This run uses the IHP SG13G2 PDK with a modified .lib file. The gates' delay, capacitance and power values were changed, so the results differ from those of the original IHP SG13G2. The other PDK files (.lef, .gds, wire RC) are unchanged.

## config.mk

```make
export PLATFORM = ihp-sg13g2
export DESIGN_NAME = noc_inject_arbiter
export DESIGN_NICKNAME = d
export VERILOG_FILES = /design/src/rtl/noc_inject_arbiter.sv
export SDC_FILE = /design/constraint.sdc
export NUM_CORES = 1
export LEC_CHECK = 0
export BUFFER_PORTS_ARGS = -buffer_cell sg13g2_buf_4
export CAP_MARGIN = 10
export CORE_ASPECT_RATIO = 1.75
export CORE_MARGIN = 30
export CORE_UTILIZATION = 40
export DETAILED_ROUTE_END_ITERATION = 16
export GPL_TIMING_DRIVEN = 0
export HOLD_SLACK_MARGIN = 0.02
export LIB_FILES = /design/modified/sg13g2_stdcell_typ_1p20V_25C.lib
export PLACE_DENSITY = 0.74
export SYNTH_ARGS = -nofsm -noshare
export SYNTH_HDL_FRONTEND = slang
export SYNTH_SLANG_ARGS = --single-unit
```

## constraint.sdc

```tcl
create_clock -name clk -period 1.9 [get_ports clk]
set_input_delay 0.38 -clock clk [delete_from_list [all_inputs] [get_ports clk]]
set_output_delay 0.38 -clock clk [all_outputs]
set_load 0.05 [all_outputs]
```

## src/rtl/noc_inject_arbiter.sv

```systemverilog
// noc_inject_arbiter: round-robin arbiter sharing one NoC local injection port
// among NumPorts valid/ready requesters, driving the NoC avail/valid handshake.
// Optional feature macro: NOC_ARB_PACKET_LOCK_EN -- when defined, the grant is
// held until the tail flit of a packet; when undefined, every accepted flit
// ends the grant and arbitration runs per flit.
module noc_inject_arbiter #(
  parameter int unsigned NumPorts  = 4,
  parameter int unsigned DataWidth = 64
) (
  input  logic                          clk,
  input  logic                          rst,
  input  logic [NumPorts*DataWidth-1:0] req_data_i,
  input  logic [NumPorts-1:0]           req_valid_i,
  input  logic [NumPorts-1:0]           req_last_i,
  output logic [NumPorts-1:0]           req_ready_o,
  output logic [DataWidth-1:0]          data_o,
  output logic                          data_valid_o,
  input  logic                          avail_i,
  output logic [NumPorts-1:0]           grant_o
);

  localparam int unsigned PtrWidth = (NumPorts > 1) ? $clog2(NumPorts) : 1;

  typedef enum logic {
    StIdle   = 1'b0,
    StLocked = 1'b1
  } state_e;

  state_e                state_q, state_d;
  logic [PtrWidth-1:0]   owner_q, owner_d;
  logic [PtrWidth-1:0]   rr_ptr_q, rr_ptr_d;
  logic [NumPorts-1:0]   grant_q, grant_d;
  logic                  avail_q;
  logic [DataWidth-1:0]  data_q, data_d;
  logic                  data_valid_q, data_valid_d;

  logic [NumPorts-1:0]   upper_mask;
  logic [NumPorts-1:0]   upper_req;
  logic [PtrWidth-1:0]   winner;
  logic [NumPorts-1:0]   winner_oh;
  logic [DataWidth-1:0]  owner_data;
  logic                  xfer;
  logic                  pkt_end;
  logic [PtrWidth-1:0]   rr_next;

  // Round-robin pick: lowest requester at or above rr_ptr, else lowest overall.
  always_comb begin
    upper_mask = '0;
    for (int i = 0; i < int'(NumPorts); i++) begin
      upper_mask[i] = (int'(rr_ptr_q) <= i);
    end
    upper_req = req_valid_i & upper_mask;
    winner    = '0;
    winner_oh = '0;
    for (int i = int'(NumPorts) - 1; i >= 0; i--) begin
      if (req_valid_i[i]) begin
        winner       = PtrWidth'(i);
        winner_oh    = '0;
        winner_oh[i] = 1'b1;
      end
    end
    for (int i = int'(NumPorts) - 1; i >= 0; i--) begin
      if (upper_req[i]) begin
        winner       = PtrWidth'(i);
        winner_oh    = '0;
        winner_oh[i] = 1'b1;
      end
    end
  end

  // Only the owner may be ready, and only while the registered NoC avail is up.
  assign req_ready_o = ((state_q == StLocked) && avail_q) ? grant_q : '0;
  assign xfer        = |(req_valid_i & req_ready_o);

  // AND-OR mux of the owner's flit, selected by the one-hot grant.
  always_comb begin
    owner_data = '0;
    for (int k = 0; k < int'(NumPorts); k++) begin
      owner_data = owner_data |
                   (req_data_i[k*DataWidth +: DataWidth] & {DataWidth{grant_q[k]}});
    end
  end

`ifdef NOC_ARB_PACKET_LOCK_EN
  // Grant ends only on the accepted tail flit.
  assign pkt_end = xfer && |(req_last_i & grant_q);
`else
  // Every accepted flit ends the grant; the tail flag has no role.
  logic unused_last;
  assign unused_last = ^req_last_i;
  assign pkt_end     = xfer;
`endif

  // Explicit wrap so non-power-of-two port counts return to port 0.
  assign rr_next = (owner_q == PtrWidth'(NumPorts - 1)) ? '0 : owner_q + PtrWidth'(1);

  // Next-state and output-register logic.
  always_comb begin
    state_d      = state_q;
    owner_d      = owner_q;
    rr_ptr_d     = rr_ptr_q;
    grant_d      = grant_q;
    data_d       = data_q;
    data_valid_d = 1'b0;
    if (xfer) begin
      data_valid_d = 1'b1;
      data_d       = owner_data;
    end
    case (state_q)
      StIdle: begin
        if (|req_valid_i) begin
          state_d = StLocked;
          owner_d = winner;
          grant_d = winner_oh;
        end
      end
      StLocked: begin
        if (pkt_end) begin
          state_d  = StIdle;
          grant_d  = '0;
          rr_ptr_d = rr_next;
        end
      end
      default: state_d = StIdle;
    endcase
  end

  // State and output registers with synchronous reset.
  always_ff @(posedge clk) begin
    if (rst) begin
      state_q      <= StIdle;
      owner_q      <= '0;
      rr_ptr_q     <= '0;
      grant_q      <= '0;
      avail_q      <= 1'b0;
      data_q       <= '0;
      data_valid_q <= 1'b0;
    end else begin
      state_q      <= state_d;
      owner_q      <= owner_d;
      rr_ptr_q     <= rr_ptr_d;
      grant_q      <= grant_d;
      avail_q      <= avail_i;
      data_q       <= data_d;
      data_valid_q <= data_valid_d;
    end
  end

  assign data_o       = data_q;
  assign data_valid_o = data_valid_q;
  assign grant_o      = grant_q;

endmodule

```

## ihp-sg13g2_excerpts/config.mk

```make
# Excerpt of ihp-sg13g2/config.mk
# The design's config.mk overrides what is set with ?=.
export DONT_USE_CELLS += \
sg13g2_lgcp_1 \
sg13g2_sighold \
sg13g2_slgcp_1 \
sg13g2_dfrbp_2
export IO_PLACER_V ?= Metal2
export IO_PLACER_H ?= Metal3
export MIN_ROUTING_LAYER    ?= Metal2
export MAX_ROUTING_LAYER    ?= Metal5
```

## ihp-sg13g2_excerpts/tech.lef

```lef
# Excerpt of ihp-sg13g2/lef/sg13g2_tech.lef
LAYER Metal2
  TYPE ROUTING ;
  DIRECTION VERTICAL ;
  PITCH 0.48 ;
  WIDTH 0.20 ;
END Metal2
LAYER Metal3
  TYPE ROUTING ;
  DIRECTION HORIZONTAL ;
  PITCH 0.42 ;
  WIDTH 0.20 ;
END Metal3
LAYER Metal4
  TYPE ROUTING ;
  DIRECTION VERTICAL ;
  PITCH 0.48 ;
  WIDTH 0.20 ;
END Metal4
LAYER Metal5
  TYPE ROUTING ;
  DIRECTION HORIZONTAL ;
  PITCH 0.42 ;
  WIDTH 0.20 ;
END Metal5
# Excerpt of ihp-sg13g2/lef/sg13g2_stdcell.lef
SITE CoreSite
  CLASS CORE ;
  SIZE 0.48 BY 3.78 ;
END CoreSite
```

## ihp-sg13g2_excerpts/setRC.tcl

```tcl
# Excerpt of ihp-sg13g2/setRC.tcl
# Resistance in kohm and capacitance in pF, per um of wire. Final timing uses extracted values instead.
set_layer_rc -layer Metal2 -resistance 2.53519E-03 -capacitance 1.69121E-04
set_layer_rc -layer Metal3 -resistance 1.54329E-03 -capacitance 1.82832E-04
set_layer_rc -layer Metal4 -resistance 6.31424E-04 -capacitance 1.66454E-04
set_layer_rc -layer Metal5 -resistance 6.84051E-04 -capacitance 8.57431E-05
set_wire_rc -signal -resistance 2.07259E-03 -capacitance 1.73072E-04
set_wire_rc -clock -resistance 2.48603E-03 -capacitance 1.44812E-04
```

## ihp-sg13g2_excerpts/modified/cells.lib

```liberty
/* modified .lib (not the original values) */
/* Excerpt of the modified library that the flow read. Cells: for some kinds of gate, the type with
   the most total area after synthesis of the first run. It also covers part of the worst setup path
   after layout of the first run. Some of that path's arcs have their delay table, with only the
   index points near the path's slews and loads. The other tables are samples, cut to their first
   index points. Everything else is left out. */
/* /design/modified/sg13g2_stdcell_typ_1p20V_25C.lib (modified) */
library (sg13g2_stdcell_typ_1p20V_25C) {
  delay_model : table_lookup;
  capacitive_load_unit (1,pf);
  leakage_power_unit : "1pW";
  time_unit : "1ns";
  voltage_unit : "1V";
  input_threshold_pct_fall : 50;
  input_threshold_pct_rise : 50;
  nom_voltage : 1.2;
  output_threshold_pct_fall : 50;
  output_threshold_pct_rise : 50;
  slew_lower_threshold_pct_fall : 20;
  slew_lower_threshold_pct_rise : 20;
  slew_upper_threshold_pct_fall : 80;
  slew_upper_threshold_pct_rise : 80;
  power_lut_template (POWER_7x7ds1) {
    variable_1 : input_transition_time;
    variable_2 : total_output_net_capacitance;
  }
  lu_table_template (TIMING_DELAY_7x7ds1) {
    variable_1 : input_net_transition;
    variable_2 : total_output_net_capacitance;
  }
  power_lut_template (passive_POWER_7x1ds1) {
    variable_1 : input_transition_time;
  }
  cell (sg13g2_a22oi_1) {
    area : 10.8486;
    cell_leakage_power : 115.258;
    pin (Y) {
      direction : "output";
      function : "!((A1*A2)+(B1*B2))";
      max_capacitance : 0.3;
      timing () {
        related_pin : "A1";
        timing_sense : negative_unate;
        timing_type : combinational;
        cell_rise (TIMING_DELAY_7x7ds1) {
          index_1 ("0.0186, 0.0966, 0.174");
          index_2 ("0.001, 0.0234");
          values ( \
            "0.0838167, 0.287602", \
            "0.127143, 0.339227", \
            "0.152908, 0.382197" \
          );
        }
      }
      internal_power () {
        related_pin : "B2";
        rise_power (POWER_7x7ds1) {
          index_1 ("0.0186, 0.0966");
          index_2 ("0.001, 0.0234");
          values ( \
            "0.00295782, 0.00323712", \
            "0.00265514, 0.00297866" \
          );
        }
      }
    }
    pin (A1) {
      direction : "input";
      capacitance : 0.00270014;
    }
    pin (A2) {
      direction : "input";
      capacitance : 0.00269325;
    }
    pin (B1) {
      direction : "input";
      capacitance : 0.00264295;
    }
    pin (B2) {
      direction : "input";
      capacitance : 0.00262339;
    }
  }
  cell (sg13g2_and2_1) {
    area : 9.072;
    cell_leakage_power : 158.251;
    pin (X) {
      direction : "output";
      function : "(A*B)";
      max_capacitance : 0.3;
      timing () {
        related_pin : "A";
        timing_sense : positive_unate;
        timing_type : combinational;
        cell_rise (TIMING_DELAY_7x7ds1) {
          index_1 ("0.0186, 0.0966, 0.174");
          index_2 ("0.001, 0.0234, 0.039");
          values ( \
            "0.0556899, 0.113469, 0.150179", \
            "0.0827292, 0.141326, 0.177972", \
            "0.100473, 0.159764, 0.1966" \
          );
        }
      }
    }
    pin (A) {
      direction : "input";
      capacitance : 0.00277139;
    }
    pin (B) {
      direction : "input";
      capacitance : 0.00276437;
    }
  }
  cell (sg13g2_buf_2) {
    area : 9.072;
    pin (X) {
      direction : "output";
      function : "A";
      max_capacitance : 0.6;
      timing () {
        related_pin : "A";
        timing_sense : positive_unate;
        timing_type : combinational;
        cell_rise (TIMING_DELAY_7x7ds1) {
          index_1 ("0.0186, 0.0966, 0.174");
          index_2 ("0.001, 0.0468");
          values ( \
            "0.0650392, 0.146394", \
            "0.10847, 0.191079", \
            "0.13657, 0.220898" \
          );
        }
      }
    }
    pin (A) {
      direction : "input";
      capacitance : 0.00290738;
    }
  }
  cell (sg13g2_buf_4) {
    area : 14.5152;
    pin (X) {
      direction : "output";
      function : "A";
      max_capacitance : 1.2;
      timing () {
        related_pin : "A";
        timing_sense : positive_unate;
        timing_type : combinational;
        cell_rise (TIMING_DELAY_7x7ds1) {
          index_1 ("0.0186, 0.0966");
          index_2 ("0.001, 0.0936, 0.156");
          values ( \
            "0.0822007, 0.169908, 0.220973", \
            "0.130572, 0.219651, 0.270451" \
          );
        }
      }
    }
    pin (A) {
      direction : "input";
      capacitance : 0.00410939;
    }
  }
  cell (sg13g2_buf_8) {
    area : 23.5872;
    cell_leakage_power : 554.152;
    pin (X) {
      direction : "output";
      function : "A";
      max_capacitance : 2.4;
      timing () {
        related_pin : "A";
        timing_sense : positive_unate;
        timing_type : combinational;
        cell_rise (TIMING_DELAY_7x7ds1) {
          index_1 ("0.0186, 0.0966, 0.174");
          index_2 ("0.001, 0.1872");
          values ( \
            "0.0648097, 0.149305", \
            "0.108667, 0.194526", \
            "0.1372, 0.225337" \
          );
        }
      }
      internal_power () {
        related_pin : "A";
        rise_power (POWER_7x7ds1) {
          index_1 ("0.0186, 0.0966");
          index_2 ("0.001, 0.1872, 0.312");
          values ( \
            "0.0262033, 0.0292001, 0.0293517", \
            "0.0256871, 0.0277608, 0.0284778" \
          );
        }
      }
    }
    pin (A) {
      direction : "input";
      capacitance : 0.00950802;
    }
  }
  cell (sg13g2_dfrbpq_1) {
    area : 48.9888;
    cell_leakage_power : 581.988;
    pin (Q) {
      direction : "output";
      function : "IQ";
      max_capacitance : 0.3;
      timing () {
        related_pin : "CLK";
        timing_sense : non_unate;
        timing_type : rising_edge;
        cell_rise (TIMING_DELAY_7x7ds1) {
          index_1 ("0.0186, 0.0966");
          index_2 ("0.001, 0.0234");
          values ( \
            "0.129739, 0.183891", \
            "0.160923, 0.215553" \
          );
        }
      }
    }
    pin (CLK) {
      direction : "input";
      capacitance : 0.00216035;
      internal_power () {
        rise_power (passive_POWER_7x1ds1) {
          index_1 ("0.0186, 0.0966");
          values ( \
            "0.00983165, 0.00948784" \
          );
        }
      }
    }
    pin (D) {
      direction : "input";
      capacitance : 0.0011073;
    }
    pin (RESET_B) {
      direction : "input";
      capacitance : 0.00396759;
    }
    ff (IQ,IQN) {
      clear : "RESET_B'";
      clocked_on : "CLK";
      next_state : "D";
    }
  }
  cell (sg13g2_inv_1) {
    area : 5.4432;
    cell_leakage_power : 56.7029;
    pin (Y) {
      direction : "output";
      function : "!(A)";
      max_capacitance : 0.3;
      timing () {
        related_pin : "A";
        timing_sense : negative_unate;
        timing_type : combinational;
        cell_rise (TIMING_DELAY_7x7ds1) {
          index_1 ("0.0186, 0.0966, 0.174");
          index_2 ("0.001, 0.0234, 0.039");
          values ( \
            "0.0178913, 0.0738603, 0.111479", \
            "0.0346551, 0.11082, 0.149938", \
            "0.0430296, 0.140096, 0.183776" \
          );
        }
      }
    }
    pin (A) {
      direction : "input";
      capacitance : 0.00223661;
    }
  }
  cell (sg13g2_mux2_1) {
    area : 18.144;
    cell_leakage_power : 231.559;
    pin (X) {
      direction : "output";
      function : "(!S*A0)+(S*A1)";
      max_capacitance : 0.3;
      timing () {
        related_pin : "A0";
        timing_sense : positive_unate;
        timing_type : combinational;
        cell_rise (TIMING_DELAY_7x7ds1) {
          index_1 ("0.0186, 0.0966");
          index_2 ("0.001, 0.0234");
          values ( \
            "0.06221, 0.117818", \
            "0.0901744, 0.146045" \
          );
        }
      }
    }
    pin (A0) {
      direction : "input";
      capacitance : 0.00314202;
    }
    pin (A1) {
      direction : "input";
      capacitance : 0.00325961;
    }
    pin (S) {
      direction : "input";
      capacitance : 0.00570685;
    }
  }
  cell (sg13g2_nand3_1) {
    area : 9.072;
    cell_leakage_power : 90.6722;
    pin (Y) {
      direction : "output";
      function : "!(A*B*C)";
      max_capacitance : 0.3;
      timing () {
        related_pin : "A";
        timing_sense : negative_unate;
        timing_type : combinational;
        cell_rise (TIMING_DELAY_7x7ds1) {
          index_1 ("0.0186, 0.0966");
          index_2 ("0.001, 0.0234, 0.039");
          values ( \
            "0.0353537, 0.123354, 0.183024", \
            "0.068026, 0.182668, 0.244256" \
          );
        }
      }
    }
    pin (A) {
      direction : "input";
      capacitance : 0.00224622;
    }
    pin (B) {
      direction : "input";
      capacitance : 0.0023474;
    }
    pin (C) {
      direction : "input";
      capacitance : 0.00232375;
    }
  }
  cell (sg13g2_nor2b_1) {
    area : 9.072;
    cell_leakage_power : 207.11;
    pin (Y) {
      direction : "output";
      function : "!(A+!B_N)";
      max_capacitance : 0.3;
      timing () {
        related_pin : "A";
        timing_sense : negative_unate;
        timing_type : combinational;
        cell_rise (TIMING_DELAY_7x7ds1) {
          index_1 ("0.0186, 0.0966");
          index_2 ("0.001, 0.0234");
          values ( \
            "0.0356752, 0.169769", \
            "0.0588366, 0.205394" \
          );
        }
      }
    }
    pin (A) {
      direction : "input";
      capacitance : 0.00263113;
    }
    pin (B_N) {
      direction : "input";
      capacitance : 0.00203934;
    }
  }
  cell (sg13g2_o21ai_1) {
    area : 9.072;
    cell_leakage_power : 115.242;
    pin (Y) {
      direction : "output";
      function : "!((A1+A2)*B1)";
      max_capacitance : 0.3;
      timing () {
        related_pin : "A1";
        timing_sense : negative_unate;
        timing_type : combinational;
        cell_rise (TIMING_DELAY_7x7ds1) {
          index_1 ("0.0186, 0.0966");
          index_2 ("0.001, 0.0234");
          values ( \
            "0.0741941, 0.248226", \
            "0.105837, 0.284196" \
          );
        }
      }
    }
    pin (A1) {
      direction : "input";
      capacitance : 0.00360756;
    }
    pin (A2) {
      direction : "input";
      capacitance : 0.00357444;
    }
    pin (B1) {
      direction : "input";
      capacitance : 0.0034343;
    }
  }
  cell (sg13g2_or2_1) {
    area : 9.072;
    cell_leakage_power : 90.767;
    pin (X) {
      direction : "output";
      function : "(A+B)";
      max_capacitance : 0.3;
      timing () {
        related_pin : "A";
        timing_sense : positive_unate;
        timing_type : combinational;
        cell_rise (TIMING_DELAY_7x7ds1) {
          index_1 ("0.0186, 0.0966");
          index_2 ("0.001, 0.0234");
          values ( \
            "0.0512937, 0.11133", \
            "0.0851127, 0.145625" \
          );
        }
      }
    }
    pin (A) {
      direction : "input";
      capacitance : 0.0025675;
    }
    pin (B) {
      direction : "input";
      capacitance : 0.002389;
    }
  }
  cell (sg13g2_tiehi) {
    area : 7.2576;
    cell_leakage_power : 90.5831;
    pin (L_HI) {
      direction : "output";
      function : "1";
    }
  }
  cell (sg13g2_xnor2_1) {
    area : 14.5152;
    cell_leakage_power : 202.558;
    pin (Y) {
      direction : "output";
      function : "!(A^B)";
      max_capacitance : 0.3;
      timing () {
        related_pin : "A";
        timing_sense : non_unate;
        timing_type : combinational;
        cell_rise (TIMING_DELAY_7x7ds1) {
          index_1 ("0.0186, 0.0966, 0.174");
          index_2 ("0.001, 0.0234, 0.039");
          values ( \
            "0.0495005, 0.169638, 0.251476", \
            "0.0745634, 0.198911, 0.28108", \
            "0.090133, 0.224194, 0.307073" \
          );
        }
      }
    }
    pin (A) {
      direction : "input";
      capacitance : 0.0062964;
    }
    pin (B) {
      direction : "input";
      capacitance : 0.00569891;
    }
  }
}
```

The following results are with the modified .lib, not the original.
Use of the excerpt's cells after synthesis of the first run
{"cell": "dfrbpq_1", "n": 75, "area_um2": 3674.2}
{"cell": "a22oi_1", "n": 130, "area_um2": 1410.3}
{"cell": "buf_8", "n": 12, "area_um2": 283.0}
{"cell": "buf_2", "n": 8, "area_um2": 72.6}
{"cell": "and2_1", "n": 7, "area_um2": 63.5}
{"cell": "nand3_1", "n": 6, "area_um2": 54.4}
{"cell": "nor2b_1", "n": 5, "area_um2": 45.4}
{"cell": "mux2_1", "n": 2, "area_um2": 36.3}
{"cell": "inv_1", "n": 5, "area_um2": 27.2}
{"cell": "or2_1", "n": 3, "area_um2": 27.2}
{"cell": "o21ai_1", "n": 2, "area_um2": 18.1}
{"cell": "xnor2_1", "n": 1, "area_um2": 14.5}
{"cell": "tiehi", "n": 1, "area_um2": 7.3}
{"cell": "other types (14)", "n": 199, "area_um2": 2188.2}
{"cell": "all cells", "n": 456, "area_um2": 7922.2}

Slew, load and delay along the final worst setup path of the first run
Extracted parasitics: loads include the wires, and delays are computed at the effective capacitance, not at the whole load.
{"block": "layout_path_start", "kind": "reg2out", "launch_clock_arrival_ns": 0.3640}
{"cell": "dfrbpq_1", "arc": "CLK->Q", "edges": "rise->rise", "wire_delay_in_ns": 0.0000, "input_transition_ns": 0.0348, "fanout": 2, "load_cap_pF": 0.0088, "cell_delay_ns": 0.1550}
{"cell": "buf_2", "arc": "A->X", "edges": "rise->rise", "wire_delay_in_ns": 0.0001, "input_transition_ns": 0.0377, "fanout": 4, "load_cap_pF": 0.0212, "cell_delay_ns": 0.1115}
{"cell": "buf_2", "arc": "A->X", "edges": "rise->rise", "wire_delay_in_ns": 0.0002, "input_transition_ns": 0.0618, "fanout": 3, "load_cap_pF": 0.0325, "cell_delay_ns": 0.1451}
{"cell": "buf_8", "arc": "A->X", "edges": "rise->rise", "wire_delay_in_ns": 0.0004, "input_transition_ns": 0.0880, "fanout": 8, "load_cap_pF": 0.0545, "cell_delay_ns": 0.1273}
{"cell": "buf_2", "arc": "A->X", "edges": "rise->rise", "wire_delay_in_ns": 0.0028, "input_transition_ns": 0.0483, "fanout": 3, "load_cap_pF": 0.0223, "cell_delay_ns": 0.1195}
{"cell": "buf_4", "arc": "A->X", "edges": "rise->rise", "wire_delay_in_ns": 0.0001, "input_transition_ns": 0.0646, "fanout": 8, "load_cap_pF": 0.0520, "cell_delay_ns": 0.1588}
{"cell": "and2_1", "arc": "A->X", "edges": "rise->rise", "wire_delay_in_ns": 0.0008, "input_transition_ns": 0.0781, "fanout": 1, "load_cap_pF": 0.0054, "cell_delay_ns": 0.0876}
{"cell": "buf_4", "arc": "A->X", "edges": "rise->rise", "wire_delay_in_ns": 0.0000, "input_transition_ns": 0.0303, "fanout": 1, "load_cap_pF": 0.0589, "cell_delay_ns": 0.1435}
{"block": "layout_capture", "t_arrival_ns": 1.4182, "required_time_ns": 1.5200, "path_slack_ns": 0.1018}

The following results are with the modified .lib, not the original.
==> metrics.cfg, run 1 <==
[timing]
hold_viol_final=0
drv_fanout=1
setup_viol=0
period_needed_ps=1798
slew_violations=0
fin_crit_sh=0.9464
finClkSkew_ps=3.952
timing.fmax_mhz=556.1
worst_pin_slew_ps=280.3
rsz0062_at_grt=no
slew_headroom=0.8882

[logic_synthesis]
synthDistinctLibCells=27
synth_top_cell_area_share=0.4638
synth_ff_type=dfrbpq_1
avgSynthCellArea_um2=17.38
seq_area_frac_synth=0.4638
yosysWarnings=1
synthTopCellsByArea=dfrbpq_1, a22oi_1, a21o_1
yosys.area.top_type=dfrbpq_1
ys_ff_latch=75
synth_cells=456
synth_area_um2=7927

[finish]
syn_to_final_growth_pct=83.57
stdcell_area_um2=14550
final_cell_mix=buf_4, a22oi_1, dfrbpq_1, tiehi, a21oi_1
stdcell_count=931
drive_gt1_frac=0.4318
finalNetCount=1195
antenna_cells=0
final_common_cell=buf_4

[power_and_ir_drop]
power.density_nw_per_um2=263.5
power_leakage_uw=0.5576
ir_worst_vdd_mv=4.891

[floorplanning]
die_h_um=246.2
num_rows=49
n_tap_cell=0
die_w_um=166.4
ios=340
start_util=0.4035
dieArea_um2=40980
core_um2=19650

[detailed_routing]
drt_first_pass_iters=5
drt-total-wl_um=37520
post-route-drc-count=0
dr_total_vias=5655
wl_per_cell_um=40.30
postRouteAntennaNets=0
first_iter_violations=493
routed_via_density=6.074

[outcome]
violations=max-fanout violations
status=complete, but fails checks

[critical_path]
cp-start-kind=flip-flop
path_class=flip-flop to output port
cp.required_ps=1520
critPathArrivalTime_ps=1420
critPathMaxFanout=8
r2r-start=grant_o[2]
crit_end=req_ready_o[3]
cp-startpoint=grant_o[3]
r2r_end=data_o[33]
reg2reg_depth=10
worst-r2r-setup-slack_ps=130
end_kind=output port

[clock_network]
cts_setup_buffers=0
cts_root_buffer=buf_8
cts_tree=done
clock_sinks=75
htreeDepth=4
holdBufCountCts=0
numCtsBuffers=17
clockBufferDepth=2
clock_latency_ps=370
clk_pin_slew_ps=30

[placed_design]
dp_hpwl_um=33310
dpl_cell_area_um2=13620
gp_congestion=0.6427
io_buffers=331
placed_cells=909

[global_routing]
grt_pass1_vias=5735
globalRouteTotalUtil=0.1212
grt_pass1_wl_um=52020
antenna_found_initial=0
grt_start_max_net_pins=17
gr-total-overflow=0

[flow_run]
drv_cap=0

[worst_hold_path]
hp-class=input pin to flip-flop

-- worst min-delay path by stage --
stage               start         end  slack, ps  depth (start not counted)
2_1_floorplan  owner_q[0]  owner_q[0]        260                          2
3_3_place_gp   owner_q[0]  owner_q[0]        280                          2
3_5_place_dp   owner_q[0]  owner_q[0]        290                          2
4_1_cts           avail_i     avail_q        160                          2
5_1_grt           avail_i     avail_q        150                          2
6_report          avail_i     avail_q        170                          2
-- layout make-up --
| type | instances | area, µm² |
|---|---|---|
| clock inverter | 5 | 27.22 |
| fill | 911 | 5097 |
| inverter | 5 | 27.22 |
| tie | 75 | 544.3 |
| clock buffer | 17 | 749.3 |
| sequential | 75 | 3674 |
| multi-input combinational | 319 | 3411 |
| buffer | 56 | 820.1 |
| timing repair buffer | 379 | 5298 |
-- registers in the layout (all words and copies together), names as in the netlist --
register and cells:
data_valid_o 1, data_o 64, owner_q 2, rr_ptr_q 2, state_q 1, grant_o 4, avail_q 1
-- report_power, final --
part           total [µW]  internal (µW)  switching [µW]
combinational         479            268             210
sequential           1920           1910            5.24
clock                1440            909             526
-- cell families (layout without fill, tap and decap cells) --
kind of cell	count (synthesis)	in the layout	share of synthesized area
mux	2	2	0.004581
other cells	1	75	0.0009161
flops	75	75	0.4638
simple gates	42	42	0.04810
xor+xnor	1	1	0.001832
compound gates	274	274	0.3754
buf+inv	61	462	0.1054
-- layer usage --
metal	share of wire	global-route usage	wire length, µm
Metal2	0.51	0.3056	19100
Metal3	0.44	0.1832	16350
Metal4	0.055	0.01094	2045
Metal5	0.00056	0	21
-- critical path: stages (launching register included) --
cell and delay (ps):
dfrbpq_1 150, buf_2 110, buf_2 150, buf_8 130
buf_2 120, buf_4 160, and2_1 90, buf_4 140
-- per-stage QoR --
step / setup slack [ps] / total power [µW] / hold slack (ps) / TNS [ps] / util
finish: 101.8 / 3834 / 171.6 / 0 / 0.7406
global route: 9.159 / 3953 / 151.7 / 0 / 0.7406
CTS: 7.748 / 3845 / 156.6 / 0 / 0.7376
detailed placement: -758.7 / 2403 / 291.3 / -39920 / 0.6930
global placement: 277.9 / 2366 / 280.4 / 0 / 0.6753
floorplan: 364.1 / 2097 / 263.6 / 0 / -
-- what timing repair did --
action / CTS / global route
resized for setup: 28 / 15
pin swaps: 0 / 4
hold endpoints to repair: 0 / 0
endpoints found under the setup margin: 64 / 48
-- synthesized netlist by cell type, types with 2 or more instances --
master	instances
inv_1	5
buf_2	8
and2_1	7
buf_8	12
dfrbpq_1	75
a221oi_1	3
nand2b_1	5
a21o_1	65
nor2b_1	5
or2_1	3
nand2_1	2
o21ai_1	2
buf_16	5
nand3_1	6
mux2_1	2
a22oi_1	130
a21oi_1	73
nor2_1	6
buf_1	31
nor3_1	4
No activity file was read; power rests on OpenSTA's default activity.
==> run 2, diff against run 1 <==
--- a/config.mk
+++ b/config.mk
@@ -15,6 +15,7 @@
 export HOLD_SLACK_MARGIN = 0.02
 export LIB_FILES = /design/modified/sg13g2_stdcell_typ_1p20V_25C.lib
 export PLACE_DENSITY = 0.74
+export RECOVER_POWER = 100
 export SYNTH_ARGS = -nofsm -noshare
 export SYNTH_HDL_FRONTEND = slang
 export SYNTH_SLANG_ARGS = --single-unit
The following results are with the modified .lib, not the original.
==> run 2 against run 1 <==
The run still ends with max-fanout violations unresolved. Final area shrank 3.8%. Fmax is 0.96% lower. Total power shrank 0.31%. Via count is essentially flat. Largest power group unchanged. Non-clock buffer count did not move. Hold slack improved by 1.6 ps. Global-route usage unchanged. Combinational power shrank 2%.
==> metrics.cfg, run 2 (synthesis results as in run 1) <==
[outcome]
status=complete, but fails checks
violations=max-fanout violations

[critical_path]
r2r_end=data_o[33]
r2r-start=grant_o[2]
worst-r2r-setup-slack_ps=110  ; -20 ps
reg2reg_depth=10  ; unchanged
critPathMaxFanout=8  ; unchanged
critPathArrivalTime_ps=2080  ; +660 ps
path_class=input pin to flip-flop
path_cells=buf_8 > buf_1 > a22oi_1 > a21o_2 > buf_8 > nor2b_1 > buf_8 > buf_8 > buf_16 > buf_2 > a21o_1
crit_slowest_cell=a21o_2
cpPeakStageDelay_ps=260  ; +100 ps
cp-start-kind=input pin
cp.required_ps=2160  ; +640 ps
cpMostUsedCell=buf_8
end_kind=flip-flop

[placed_design]
placed_cells=909  ; unchanged
io_buffers=331  ; unchanged
gp_congestion=0.6427  ; unchanged
dp_hpwl_um=33310  ; unchanged

[power_and_ir_drop]
power_uw=3822  ; -0.31%
ir_worst_vdd_mv=4.088  ; -16%
power_leakage_uw=0.5930  ; +6.3%
power.density_nw_per_um2=273.1  ; +3.6%

[detailed_routing]
postRouteAntennaNets=0  ; unchanged
post-route-drc-count=0  ; unchanged
wl_per_cell_um=40.32  ; about the same
drt-total-wl_um=37540  ; about the same
first_iter_violations=423  ; -14%
routed_via_density=6.077  ; about the same
dr_total_vias=5658  ; +0.053%
drt_first_pass_iters=4  ; -1

[clock_network]
htreeDepth=4  ; unchanged
holdBufCountCts=0  ; unchanged
clk_pin_slew_ps=30  ; about the same
clock_latency_ps=370  ; about the same
clock_sinks=75  ; unchanged
cts_root_buffer=buf_8
cts_tree=done
numCtsBuffers=17  ; unchanged
clockBufferDepth=2  ; unchanged
cts_setup_buffers=0  ; unchanged

[finish]
stdcell_count=931  ; unchanged
syn_to_final_growth_pct=76.56
antenna_cells=0  ; unchanged
fillers=965  ; +5.9%
finalNetCount=1195  ; unchanged
drive_gt1_frac=0.3534  ; -0.07841
final_cell_mix=buf_4, a22oi_1, buf_1
largest_reg_flops=64  ; unchanged
final_common_cell=buf_4

[timing]
finClkSkew_ps=4.974  ; +1.022 ps
setup_viol=0  ; unchanged
slew_violations=0  ; unchanged
worst_pin_slew_ps=336.2  ; +55.89 ps
timing.fmax_mhz=550.8  ; -0.96%
rsz0062_at_grt=no
slew_headroom=0.8659  ; -0.02229
hold_viol_final=0  ; unchanged
fin_crit_sh=0.9556  ; +0.009192
drv_fanout=1  ; unchanged
period_needed_ps=1816  ; +17.46 ps

[global_routing]
grt_pass1_vias=5735  ; unchanged
globalRouteTotalUtil=0.1212  ; unchanged
grt_pass1_wl_um=52020  ; unchanged
gr-total-overflow=0  ; unchanged
antenna_found_initial=0  ; unchanged
grt_start_max_net_pins=17  ; unchanged

[floorplanning]
die_h_um=246.2  ; unchanged
core_um2=19650  ; unchanged
ios=340  ; unchanged
n_tap_cell=0  ; unchanged
start_util=0.4035  ; unchanged
dieArea_um2=40980  ; unchanged
die_w_um=166.4  ; unchanged
num_rows=49  ; unchanged

[worst_hold_path]
hp-class=input pin to flip-flop
worstHoldEndpoint=avail_q
hp-start=avail_i
hold_depth=2  ; unchanged

[flow_run]
drv_cap=0  ; unchanged

[run 2: through the flow]
stage / hold slack (ps) / utilization / setup slack (ps) / area, µm² / TNS, ps
floorplan: 263.6 / - / 364.1 / 8464 / 0
global placement: 280.4 / 0.6753 / 277.9 / 13270 / 0
detailed placement: 291.3 / 0.6930 / -758.7 / 13620 / -39920
CTS: 156.6 / 0.7376 / 7.748 / 14490 / 0
global route: 151.7 / 0.7123 / 8.972 / 14000 / 0
finish: 173.2 / 0.7123 / 84.30 / 14000 / 0
[run 2: critical path, delay by kind of cell]
kind            cells  cell delay, ps
buf+inv             7             820
compound gates      3             700
simple gates        1             160
[run 2: layout make-up]
cell class              count  area (µm²)  area share
inverters                   5       27.22    0.001945
clock inverters             5       27.22    0.001945
flip-flops and latches     75        3674      0.2625
clock buffers              17       749.3     0.05354
repair buffers            379        4786      0.3420
plain buffers              56       780.2     0.05574
tie cells                  75       544.3     0.03889
multi-input cells         319        3407      0.2435
[run 2: report_power, final]
part	internal, µW	switching, µW
registers	1910	4.73
logic	261	209
clock network	909	523
[run 2: worst max path at each step]
stage / depth (start not counted) / start / end
4_1_cts: 7 / grant_o[1] / req_ready_o[1]
5_1_grt: 7 / grant_o[1] / req_ready_o[1]
3_3_place_gp: 8 / req_valid_i[2] / data_o[27]
3_5_place_dp: 11 / req_valid_i[2] / data_o[14]
2_1_floorplan: 8 / req_valid_i[2] / data_o[10]
6_report: 11 / req_valid_i[3] / data_o[33]
[run 2: what timing repair did]
item / CTS / global route
setup endpoints to repair: 64 / 48
gates resized for setup: 28 / 15
pin swaps: 0 / 4
cloned: 0 / 0
[run 2: layer usage]
metal / vias up / global-route usage / wire (µm)
Metal1: 2693 / - / -
Metal2: 2695 / 0.3056 / 19090
Metal3: 264 / 0.1832 / 16290
Metal4: 6 / 0.01094 / 2113
Metal5: - / 0 / 44
